[src/rtl/ped_crossing_ctrl.sv]
// rtl/ped_crossing_ctrl.sv - pedestrian WALK/DON'T WALK controller slaved to the traffic light state
// Optional chirp output enabled by defining PED_CHIRP_EN.
module ped_crossing_ctrl #(
    parameter int WALK_CYC  = 8,
    parameter int CLEAR_CYC = 6,
    parameter int FLASH_DIV = 2,
    parameter int CW        = 4
) (
    input  logic          clk,
    input  logic          reset,
    input  logic [3:0]    state_in,
    input  logic          ped_btn,
    output logic          walk,
    output logic          dont_walk,
    output logic          ped_wait,
    output logic [CW-1:0] countdown,
    output logic          err,
    output logic          chirp
);

    localparam logic [3:0] S_OFF    = 4'b0001;
    localparam logic [3:0] S_RED    = 4'b0010;
    localparam logic [3:0] S_YELLOW = 4'b0100;
    localparam logic [3:0] S_GREEN  = 4'b1000;

    localparam int            FW         = (FLASH_DIV > 1) ? $clog2(FLASH_DIV) : 1;
    localparam logic [FW-1:0] FLASH_LAST = FW'(FLASH_DIV - 1);
    localparam logic [CW-1:0] WALK_LD    = CW'(WALK_CYC);
    localparam logic [CW-1:0] CLEAR_LD   = CW'(CLEAR_CYC);
    localparam logic [CW-1:0] CD_ONE     = CW'(1);

    typedef enum logic [1:0] {P_OFF, P_DONT, P_WALK, P_CLEAR} pstate_t;

    pstate_t       st;
    logic          req;
    logic          btn_q;
    logic          red_q;
    logic          flash_ph;
    logic [FW-1:0] flash_cnt;

    logic legal, is_red, to_off, press, red_rise;

    assign legal    = (state_in == S_OFF) || (state_in == S_RED) ||
                      (state_in == S_YELLOW) || (state_in == S_GREEN);
    assign is_red   = (state_in == S_RED);
    // Illegal codes behave exactly like OFF.
    assign to_off   = !legal || (state_in == S_OFF);
    assign press    = ped_btn && !btn_q;
    assign red_rise = is_red && !red_q;
    assign ped_wait = req;

`ifdef PED_CHIRP_EN
    logic [1:0] chirp_cnt;
`else
    assign chirp = 1'b0;
`endif

    always_ff @(posedge clk or negedge reset) begin
        if (!reset) begin
            st        <= P_OFF;
            req       <= 1'b0;
            btn_q     <= 1'b0;
            red_q     <= 1'b0;
            flash_ph  <= 1'b0;
            flash_cnt <= '0;
            walk      <= 1'b0;
            dont_walk <= 1'b0;
            countdown <= '0;
            err       <= 1'b0;
`ifdef PED_CHIRP_EN
            chirp     <= 1'b0;
            chirp_cnt <= '0;
`endif
        end else begin
            btn_q <= ped_btn;
            red_q <= is_red;
            err   <= !legal;
`ifdef PED_CHIRP_EN
            chirp <= 1'b0;
`endif
            case (st)
                P_OFF: begin
                    req       <= 1'b0;
                    walk      <= 1'b0;
                    dont_walk <= 1'b0;
                    countdown <= '0;
                    if (!to_off) begin
                        st        <= P_DONT;
                        dont_walk <= 1'b1;
                    end
                end
                P_DONT: begin
                    if (to_off) begin
                        st        <= P_OFF;
                        req       <= 1'b0;
                        walk      <= 1'b0;
                        dont_walk <= 1'b0;
                        countdown <= '0;
                    end else if (red_rise && req) begin
                        st        <= P_WALK;
                        req       <= 1'b0;
                        walk      <= 1'b1;
                        dont_walk <= 1'b0;
                        countdown <= WALK_LD;
`ifdef PED_CHIRP_EN
                        chirp     <= 1'b1;
                        chirp_cnt <= 2'd1;
`endif
                    end else if (press) begin
                        req <= 1'b1;
                    end
                end
                P_WALK, P_CLEAR: begin
                    if (!is_red) begin
                        walk      <= 1'b0;
                        countdown <= '0;
                        st        <= to_off ? P_OFF : P_DONT;
                        dont_walk <= !to_off;
                    end else if (st == P_WALK) begin
                        if (countdown == CD_ONE) begin
                            st        <= P_CLEAR;
                            walk      <= 1'b0;
                            dont_walk <= 1'b1;
                            countdown <= CLEAR_LD;
                            flash_ph  <= 1'b1;
                            flash_cnt <= '0;
                        end else begin
                            countdown <= countdown - CD_ONE;
`ifdef PED_CHIRP_EN
                            chirp     <= (chirp_cnt == 2'd0);
                            chirp_cnt <= chirp_cnt + 2'd1;
`endif
                        end
                    end else if (countdown == CD_ONE) begin
                        st        <= P_DONT;
                        dont_walk <= 1'b1;
                        countdown <= '0;
                    end else begin
                        countdown <= countdown - CD_ONE;
                        // dont_walk shows the phase the flasher holds after this edge.
                        if (flash_cnt == FLASH_LAST) begin
                            flash_cnt <= '0;
                            flash_ph  <= !flash_ph;
                            dont_walk <= !flash_ph;
                        end else begin
                            flash_cnt <= flash_cnt + FW'(1);
                            dont_walk <= flash_ph;
                        end
                    end
                end
                default: st <= P_OFF;
            endcase
        end
    end

endmodule

[config.mk]
export PLATFORM = ihp-sg13g2
export DESIGN_NAME = ped_crossing_ctrl
export DESIGN_NICKNAME = d
export VERILOG_FILES = /design/src/rtl/ped_crossing_ctrl.sv
export SDC_FILE = /design/constraint.sdc
export NUM_CORES = 1
export LEC_CHECK = 0
export BUFFER_PORTS_ARGS = -buffer_cell sg13g2_buf_1
export CORE_AREA = 18 18 81 84
export DETAILED_ROUTE_END_ITERATION = 12
export DIE_AREA = 0 0 99 102
export HOLD_SLACK_MARGIN = 0.06
export PLACE_DENSITY = 0.62
export SYNTH_ARGS = -nofsm -noshare
export SYNTH_HDL_FRONTEND = slang
export SYNTH_SLANG_ARGS = --single-unit
[constraint.sdc]
create_clock -name clk -period 1.6 [get_ports clk]
set_input_delay 0.16 -clock clk [delete_from_list [all_inputs] [get_ports clk]]
set_output_delay 0.16 -clock clk [all_outputs]
set_load 0.01 [all_outputs]
======== Word-level counts from Yosys, hierarchy flattened ========
Cells that the tools add are included.
word-level totals
  logic and storage cells ................. 88
  input bits .............................. 7
  register bits ........................... 14
  output and inout bits ................... 9
operators by class
  $add $sub $neg .......................... 2
  reductions and logical operators ........ 20
  equality and inequality tests ........... 16
  mux-type cells .......................... 40
operators with widths
  cell                                                                    number
  4-bit 2-to-1 mux                                                        6
  1-bit 2-to-1 mux                                                        22
  2-bit 2-to-1 mux                                                        7
  4-bit case mux with 3 select lines                                      1
  3-bit != test (second input constant)                                   3
  4-bit by 1-bit equality test with 1-bit output (second input constant)  2
  4-bit != test (second input constant)                                   2
  1-bit case mux with 3 select lines                                      2
  2-bit case mux with 3 select lines                                      1
  3-bit AND reduction                                                     2
  1-bit logical NOT                                                       5
  2-bit equality test (second input constant)                             2
  4-bit by 2-bit equality test with 1-bit output (second input constant)  1
  4-bit by 3-bit equality test with 1-bit output (second input constant)  1
  4-bit equality test (second input constant)                             1
  1-bit logical OR                                                        4
  2-bit != test (second input constant)                                   2
  2-bit AND reduction                                                     2
  4-bit AND reduction                                                     1
  4-bit by 1-bit subtractor with 4-bit output (second input constant)     1
  1-bit logical AND                                                       3
  2-bit by 1-bit equality test with 1-bit output (second input constant)  1
  2-bit logical NOT                                                       1
  2-bit by 1-bit != test with 1-bit output (second input constant)        1
  other kinds (4)                                                         4

======== Longest topological paths before layout ========
Gate-level depths: netlist of run 1.
  word-level depth ........................ 9
  gate-level depth with buffers ........... 6
  gate-level depth less buffers ........... 5

======== Worst setup path before layout of run 1 ========
Ideal clock, no wire load.
  path kind ............................... reg2reg
  from .................................... register countdown[0]
  to ...................................... register walk
  slack ................................... 0.583 ns
  buffers on the path ..................... 1
  clock period less this slack ............ 1.017 ns
  data required time ...................... 1.482 ns
  cell stages (with the launch flop) ...... 7
  data arrival time ....................... 0.900 ns
  setup time .............................. 0.118 ns
  cells stage by stage .................... dfrbpq_1 -> inv_4 -> or4_1 -> buf_4 -> o21ai_1 -> mux2_1 -> nor2b_1
between the ends
  cells in the longest elaborated chain, start to end .. 3
ends and longest elaborated chain
  element                                         line  RTL
  from (decl)                                     16    output logic [CW-1:0] countdown,
  from (signal assigned)                          128   countdown <= countdown - CD_ONE;
  from (signal assigned)                          139   countdown <= countdown - CD_ONE;
  4-bit by 1-bit equality test with 1-bit output  120   if (countdown == CD_ONE) begin
  3-bit != test (no source line)                  --
  3-bit AND reduction (no source line)            --
  to (signal assigned)                            102   walk <= 1'b1;
  to (signal assigned)                            115   walk <= 1'b0;
  to (signal assigned)                            122   walk <= 1'b0;
  to (decl)                                       13    output logic walk,
No other way between the ends.
A chain may end at the register's enable or synchronous reset.

======== Final worst setup path of run 1 ========
Ends and elaborated chain as after synthesis.

==> metrics.txt, run 1 <==
Layout Nets=about 120; largest register by flop count=countdown; crit-path max cell delay=around 0.29 ns; Crit path arrival time=between 1 and 1.5 ns; first-pass GRT wire length=between 4000 and 5000 um; CTS max path bufs=2; worst skew pair latency=between 0.15 and 0.2 ns; Yosys reg bits=14; Post-DP HPWL=around 2000 um; YS warnings=1; share of cells above drive strength 1=8.182%; Via Count=around 690; fin. max-slew vios=0; fin cells=110; Worst setup EP type=flop; Rows=17; I/O pins=16; slew margin rel.=roughly 87%; reg2reg setup slack=around 0.48 ns; Seq/Total Area, Yosys=a little under half; vias per inst=~6.2; # clock sinks=14; largest net degree at the start of global routing=9; Post-Syn Area=about 0.0015 sq mm; static leakage=roughly 0.15 uW; crit path kind=reg -> reg; WL/cell=roughly 23 um; Post-Synthesis Cells=94; total grt overflow=0; Root Driver=buf_2; RSZ-0062 raised after global routing=no; Hold Fails Final Rpt=0; Tcrit/Tclk final=roughly 70%; cell family with most CP delay=simple AND/OR/NAND/NOR gates; Initial DRT Pass Iterations=4; die height=just over 100 um; startpoint types=flop; power per cell area=406.8 mW/mm^2; CTS tree=done; slew of the pin with the lowest slew margin=between 0.3 and 0.4 ns; DRC viols=0; Regs by FF count=countdown: 4 flops, st: 2 flops; Placed Cells=approximately 110; CP max FO=6; multi-input logic area=704.0 sq um; total power=around 640 uW; Netlist cell types=30; post-CTS setup buffer count=0; crit-path cells=inv_4, or4_1, o21ai_1, mux2_1, nor2b_1; Reg clk slew, reported paths=0.08 ns; vias in the first global route=roughly 700; Clock Skew=roughly 0.0020 ns; fillcell total=roughly 270; Routed Antenna Nets=0; status=completed; final setup vio count=0; Final TNS setup=0 ns; Max IR drop VDD=roughly 1.7 mV; Sequential cell area=just under 700 sq um; starting density of the core=between 30% and 40%; Critical path buffers and inverters=1; initial antenna violation count=0; Core Area=around 0.004 sq mm; fmax=0.8968 GHz; WP data required=1.67 ns; shortest period the worst path allows=~1.1 ns; Tap Cells=0; I/O Buffers=14; Die W=just under 100 um; Initial DRC Count=26; pins over their fanout limit=0; Num CTS Buffers=3; DIE AREA=0.01010 sq mm; Synth-to-Final Area Change=8.323%; hold crit path type=in -> reg; htree depth=1; Syn Nets=101; routability-driven placement congestion ratio=roughly 0.47; Ant. Diodes=0; maxcap violations=0; max FFs per register=4; syn avg cell area=between 15 and 20 sq um; final WL=2534 um; Slowest-stage cell, CP=or4_1; all-layer global routing usage=roughly 3.8%
timing repair:
item | 4_1_cts | 5_1_grt
hold buffers | 0 | 1
hold endpoints to repair | 0 | 1
resized for setup | 0 | 0
setup endpoints to repair | 0 | 0
layout make-up:
| cell class | instances | share of cell area, % |
|---|---|---|
| Clock buffer | 3 | 1.720 |
| Inverter | 5 | 2.064 |
| Multi-Input combinational cell | 71 | 44.50 |
| Sequential cell | 14 | 43.35 |
| Tie cell | 1 | 0.4587 |
| Timing Repair Buffer | 16 | 7.913 |
cells by family (layout without fill, tap and decap cells):
| kind of cell | Yosys count | in the layout | synth area share, % |
|---|---|---|---|
| compound gates | 33 | 33 | 22.23 |
| xor+xnor | 3 | 3 | 2.981 |
| buf+inv | 8 | 24 | 4.348 |
| flops | 14 | 14 | 46.96 |
| mux | 1 | 1 | 1.242 |
| other cells | 1 | 1 | 0.4969 |
| simple gates | 34 | 34 | 21.74 |
Yosys cell counts:
master | number | area, sq um
nor2b_1 | 2 | 18.14
nand4_1 | 1 | 10.89
and2_1 | 1 | 9.072
nor2b_2 | 1 | 12.70
a21oi_1 | 14 | 127.0
nand3_1 | 2 | 18.14
xor2_1 | 2 | 29.03
nor3_1 | 2 | 18.14
or4_1 | 1 | 14.52
tielo | 1 | 7.258
buf_2 | 1 | 9.072
buf_1 | 1 | 7.258
inv_4 | 1 | 10.89
nor4_2 | 1 | 21.77
nand3b_1 | 1 | 12.70
a22oi_1 | 1 | 10.85
and3_2 | 1 | 12.70
mux2_1 | 1 | 18.14
nand2_1 | 7 | 50.80
a21oi_2 | 1 | 14.52
a21o_1 | 5 | 63.50
o21ai_1 | 12 | 108.9
xnor2_1 | 1 | 14.52
nand2b_2 | 1 | 14.52
buf_4 | 1 | 14.52
and3_1 | 1 | 12.70
nor2_1 | 10 | 72.58
inv_1 | 4 | 21.77
dfrbpq_1 | 14 | 685.8
nand2b_1 | 2 | 18.14
per-stage QoR:
stage | setup WS (ns) | hold slack (ns) | cell area (sq um) | util, %
floorplan | 0.5826 | 0.1922 | 1461 | -
global placement | 0.5188 | 0.2563 | 1539 | 38.37
detailed placement | 0.5026 | 0.2567 | 1539 | 38.37
CTS | 0.4905 | 0.06367 | 1566 | 39.05
global route | 0.4337 | 0.2104 | 1582 | 39.46
finish | 0.4850 | 0.2114 | 1582 | 39.46
worst paths after layout:
path,from,end,cells past startpoint
max in group asynchronous,reset,flash_cnt,2
min in group asynchronous,reset,st[1],1
hold reg to reg,dont_walk,dont_walk,2
setup reg to reg,countdown[0],walk,5
setup / recovery,countdown[0],walk,5
hold / removal,state_in[2],err,2
report_power, final:
group          switching (uW)  internal, uW
clock                    69.4          37.9
sequential               6.15           480
combinational            30.3          19.4
placed cells by master (no fill, tap or decap):
cell	Yosys	layout
a21o_1	5	5
nand2b_1	2	2
and2_1	1	1
nor4_2	1	1
a21oi_2	1	1
and3_2	1	1
and3_1	1	1
mux2_1	1	1
buf_2	1	3
nor2b_1	2	2
nor3_1	2	2
tielo	1	1
nand2_1	7	7
nand2b_2	1	1
inv_1	4	4
nor2b_2	1	1
nor2_1	10	10
nand3_1	2	2
dlygate4sd3_1	0	1
dfrbpq_1	14	14
xor2_1	2	2
nand4_1	1	1
or4_1	1	1
a21oi_1	14	14
inv_4	1	1
nand3b_1	1	1
o21ai_1	12	12
buf_1	1	15
xnor2_1	1	1
a22oi_1	1	1
per-layer routing:
metal	global-route usage [%]	vias up	wire, um
Metal2	10.95	307	1535
Metal1	-	368	-
Metal3	4.942	12	966
Metal5	0	-	0
Metal4	0	0	33
Power figures use the tool's default switching activity.
==> run 2, diff against run 1 <==
clock period = 1.1 ns   (was 1.6 ns; I/O delays follow)
==> run 2 against run 1 <==
Compared with the run above:
- combinational power up 55%
- die area unchanged
- utilization up 1.3 points
- via count up 1.5%
- clock skew about the same
- total power up 45%
- sequential power up 45%
- largest cell class unchanged
- largest power group unchanged
==> metrics.txt, run 2 (synthesis results as in run 1) <==
status=completed; crit-path cells=inv_4, or4_1, buf_1, nand2_1, a22oi_1, o21ai_1; first-pass GRT wire length=around 4100 um; WL/cell=roughly 21 um; CTS max path bufs=2; final setup vio count=0; hold crit path type=in -> reg; Regs by FF count=countdown: 4 flops, st: 2 flops; crit path kind=reg -> reg; post-CTS setup buffer count=0; pins over their fanout limit=0; CP startpoint=countdown[0]; largest net degree at the start of global routing=9; DRC viols=0; htree depth=1; crit-path max cell delay=0.22 ns; Rows=17; post-CTS sizing=0; Ant. Diodes=0; fillcell total=approximately 260; commonest non-fill, non-tap cells in the layout=20 x buf_1, 14 x a21oi_1, 14 x dfrbpq_1; vias in the first global route=712; vias per inst=around 6.0; share of cells above drive strength 1=about 8.6%; HP Start=state_in[2]; Post-DP HPWL=around 2000 um; worst r2r src=countdown[0]; Post-Layout Inst Area=approximately 0.0016 sq mm; worst skew pair latency=roughly 0.17 ns; slew margin rel.=between 80 and 90%; largest register by flop count=countdown; Initial DRT Pass Iterations=4; I/O pins=16; fin. max-slew vios=0; Clock Skew=0.002127 ns; WP data required=~1.1 ns; CTS tree=done; cell family with most CP delay=simple AND/OR/NAND/NOR gates; static leakage=~0.15 uW; I/O Buffers=14; power per cell area=570.7 mW/mm^2; Max IR drop VDD=around 3.6 mV; Core Area=roughly 0.004 sq mm; die height=between 100 and 150 um; Layout Nets=between 100 and 150; placed inst area=about 0.0016 sq mm; Crit path arrival time=between 1 and 1.5 ns; CTS Hold Buffers Added=1; Worst setup EP type=flop; Reg clk slew, reported paths=roughly 0.07 ns; Final TNS setup=0 ns; most common cell after layout, fill and taps aside=buf_1; routability-driven placement congestion ratio=~0.47; slew of the pin with the lowest slew margin=~0.3 ns; starting density of the core=between 30% and 40%; final WL=roughly 2400 um; max FFs per register=4; Synth-to-Final Area Change=11.80%; Tap Cells=0; all-layer global routing usage=under 10%; Slowest-stage cell, CP=dfrbpq_1; Num CTS Buffers=3; CP max FO=5; Via Count=roughly 700; # clock sinks=14; initial antenna violation count=0; Critical path buffers and inverters=2; shortest period the worst path allows=about 0.99 ns; Hold WS=0.1584 ns; startpoint types=flop; RSZ-0062 raised after global routing=no; Hold Fails Final Rpt=0; DIE AREA=between 0.01 and 0.015 sq mm; Tcrit/Tclk final=90.06%; Die W=99 um; Routed Antenna Nets=0; Root Driver=buf_2; Initial DRC Count=60; fmax=1.009 GHz; total grt overflow=0; maxcap violations=0
## run 2: cell type report
type	count	area, sq um	share of cell area, %
clock buffers	3	27.22	1.667
inverters	5	32.66	2.000
multi-input cells	71	704.0	43.11
flip-flops and latches	14	685.8	42.00
tie cells	1	7.258	0.4444
repair buffers	22	176.0	10.78
## run 2: final timing paths
kind	to	slack (ns)	cells after the start
hold reg to reg	dont_walk	0.31	2
max in group asynchronous	st[0]	0.65	2
hold / removal	err	0.16	2
setup / recovery	st[0]	0.11	6
min in group asynchronous	flash_cnt	0.28	1
setup reg to reg	st[0]	0.11	6
## run 2: per-stage QoR
stage,power [uW],utilization (%),setup WS [ns],cells
global route,967.1,40.72,0.003907,116
finish,931.9,40.72,0.1094,116
floorplan,763.1,-,0.08262,94
detailed placement,795.5,39.64,0.08519,112
global placement,794.2,39.64,0.1038,112
CTS,938.8,40.72,0.1024,116
## run 2: where the power goes
group          total (uW)  internal, uW  switching [uW]
sequential            706           700            6.21
clock                 149          54.9            93.9
combinational        77.0          31.2            45.8
## run 2: routing by layer
metal	global-route usage, %	vias up	wire length (um)
Metal1	-	383	-
Metal3	4.942	18	896
Metal5	0	-	0
Metal2	10.25	296	1437
Metal4	0	0	73
==> run 3, diff against run 2 <==
PLACE_DENSITY = 0.64   (was 0.62)
clock period = 0.9 ns   (was 1.1 ns; I/O delays follow)
==> run 3 against run 2 <==
Compared with the run above:
- the flow now finishes with violations (setup timing)
- worst hold slack better by 0.021 ns
- flip-flop and latch count unchanged
- global-route usage increased by 0.67 points
- cell count grew 16%
- highest routed layer unchanged
- clock power increased by 37%
- sequential share of layout area down 4.4 points
- clock skew grew 0.0035 ns
- sequential power increased by 22%
- cell area is 13% higher
==> metrics.txt, run 3 (synthesis results as in run 1) <==
Metal3 wire length=approximately 960 um; crit-path cells=nor2b_2, nand2b_1, a21o_2, o21ai_1, a21o_1; pre-CTS setup slack=-0.03934 ns; P_sw=200.2 uW; Final TNS setup=-0.06358 ns; logic gate share of total power=about a tenth; most common cell after layout, fill and taps aside=buf_1; maxcap violations=0; CTS tree=done; vias in the first global route=around 770; initial antenna violation count=0; CTS max path bufs=2; I/O Buffers=14; RSZ-0062 raised after global routing=yes; worst r2r path cells=5; Worst Hold Path Cells=3; crit path kind=reg -> reg; Tap Cells=0; final WL=about 3000 um; final core occ=between 40% and 50%; CP max FO=6; Crit path arrival time=0.99 ns; Metal3 Usage GRT=under 10%; htree depth=1; Critical path buffers and inverters=0; Regs by FF count=countdown: 4 flops, st: 2 flops; Hold Fails Final Rpt=0; reg2reg setup slack=-0.03 ns; worst skew pair latency=~0.18 ns; Layout Nets=around 140; CP startpoint=st[0]; static leakage=about 0.14 uW; Worst setup EP type=flop; DRT Metal2 WL=about 1900 um; Metal2 Usage GRT=approximately an eighth; startpoint types=flop; shortest period the worst path allows=~0.9 ns; Num CTS Buffers=3; Pint=slightly below 1000 uW; fmax=~1.1 GHz; worst r2r dst=countdown[2]; Core Area=0.004010 sq mm; WL/cell=21.76 um; min setup slack post-route=-0.02643 ns; vias per inst=around 5.7; starting density of the core=36.43%; largest net degree at the start of global routing=9; largest register by flop count=countdown; die height=approximately 100 um; DIE AREA=between 0.01 and 0.015 sq mm; Initial DRT Pass Iterations=5; sequential share of power=72.6%; Max IR drop VDD=between 4 and 5 mV; slew of the pin with the lowest slew margin=approximately 0.23 ns; Die W=around 99 um; total grt overflow=0; Synth-to-Final Area Change=26.83%; Metal4 Routed Length=~67 um; fin cells=roughly 130; crit-path max cell delay=between 0.2 and 0.25 ns; Reg clk slew, reported paths=about 0.080 ns; Routed Antenna Nets=0; WP data required=about 0.96 ns; Post-Layout Inst Area=0.001853 sq mm; Slowest-stage cell, CP=dfrbpq_2; cell count along the critical path=5; max FFs per register=4; Placed Cells=124; I/O pins=16; all-layer global routing usage=under 10%; final setup vio count=5; failing checks=setup timing; fin. max-slew vios=0; pins over their fanout limit=0; Ant. Diodes=0; Post-DP HPWL=roughly 2300 um; Initial DRC Count=between 40 and 50; layer with the highest usage=Metal2; last element of the critical path=countdown[2]; clock network power share=17.2%; power per cell area=around 640 mW/mm^2; Rows=17; DRC viols=0; hold crit path type=in -> reg; cell family with most CP delay=compound AO/OA/AOI/OAI gates; Via Count=roughly 770; commonest non-fill, non-tap cells in the layout=31 x buf_1, 12 x o21ai_1, 9 x a21oi_1; routability-driven placement congestion ratio=approximately 0.45; status=finished, violations left; worst r2r src=st[0]; Root Driver=buf_2; slew margin rel.=90.93%; # clock sinks=14; GR Metal4 Demand/Resource=0%; placed inst area=approximately 0.0017 sq mm; Tcrit/Tclk final=102.9%; first-pass GRT wire length=between 4000 and 5000 um; Clock Skew=about 0.0056 ns; sw frac=16.82%; share of cells above drive strength 1=between 20% and 30%
run 3: area by class of cell:
cell class / instances / area [sq um]
multi-input cells: 71 / 747.5
inverters: 5 / 34.47
flip-flops and latches: 14 / 696.7
fillers: 253 / 2157
clock buffers: 4 / 34.47
tie cells: 1 / 7.258
repair buffers: 39 / 332.0
run 3: timing repair:
action | in CTS | in global routing
hold buffers | 1 | 0
hold endpoints to repair | 1 | 0
setup buffers | 4 | 1
pin swaps | 2 | 2
gates resized for setup | 3 | 14
setup endpoints to repair | 6 | 11
run 3: metrics by stage:
step                hold slack [ns]  total power (uW)
floorplan                    0.1222             936.4
global placement             0.1858             986.7
detailed placement           0.1904             990.1
CTS                          0.1662              1193
global route                 0.1777              1236
finish                       0.1789              1190
run 3: worst min path at each step:
stage          endpoint  slack [ns]         from
2_1_floorplan     btn_q        0.12      ped_btn
3_3_place_gp      btn_q        0.19      ped_btn
3_5_place_dp      btn_q        0.19      ped_btn
4_1_cts           red_q        0.17  state_in[3]
5_1_grt           red_q        0.18  state_in[3]
6_report          red_q        0.18  state_in[3]
run 3: worst register-to-register path: cells and delay by family, from the launching register on:
kind	cells	stage delay [ns]
DFF	1	0.21
and+or+nand+nor	2	0.24
AOI/OAI and AO/OA	3	0.38
run 3: power by group through the flow:
stage | Clock (uW) | Combinational (uW) | Sequential (uW)
after global routing | 240 | 134 | 863
after floorplan | 0 | 50.0 | 886
after CTS | 217 | 115 | 862
final | 204 | 121 | 864
after global placement | 0 | 104 | 883
after detailed placement | 0 | 107 | 883
run 3: metal layers:
layer   share of wire (%)  vias up
Metal1                  -      418
Metal2                 65      336
Metal3                 33       14
Metal4                2.3        0
Metal5                  0        -
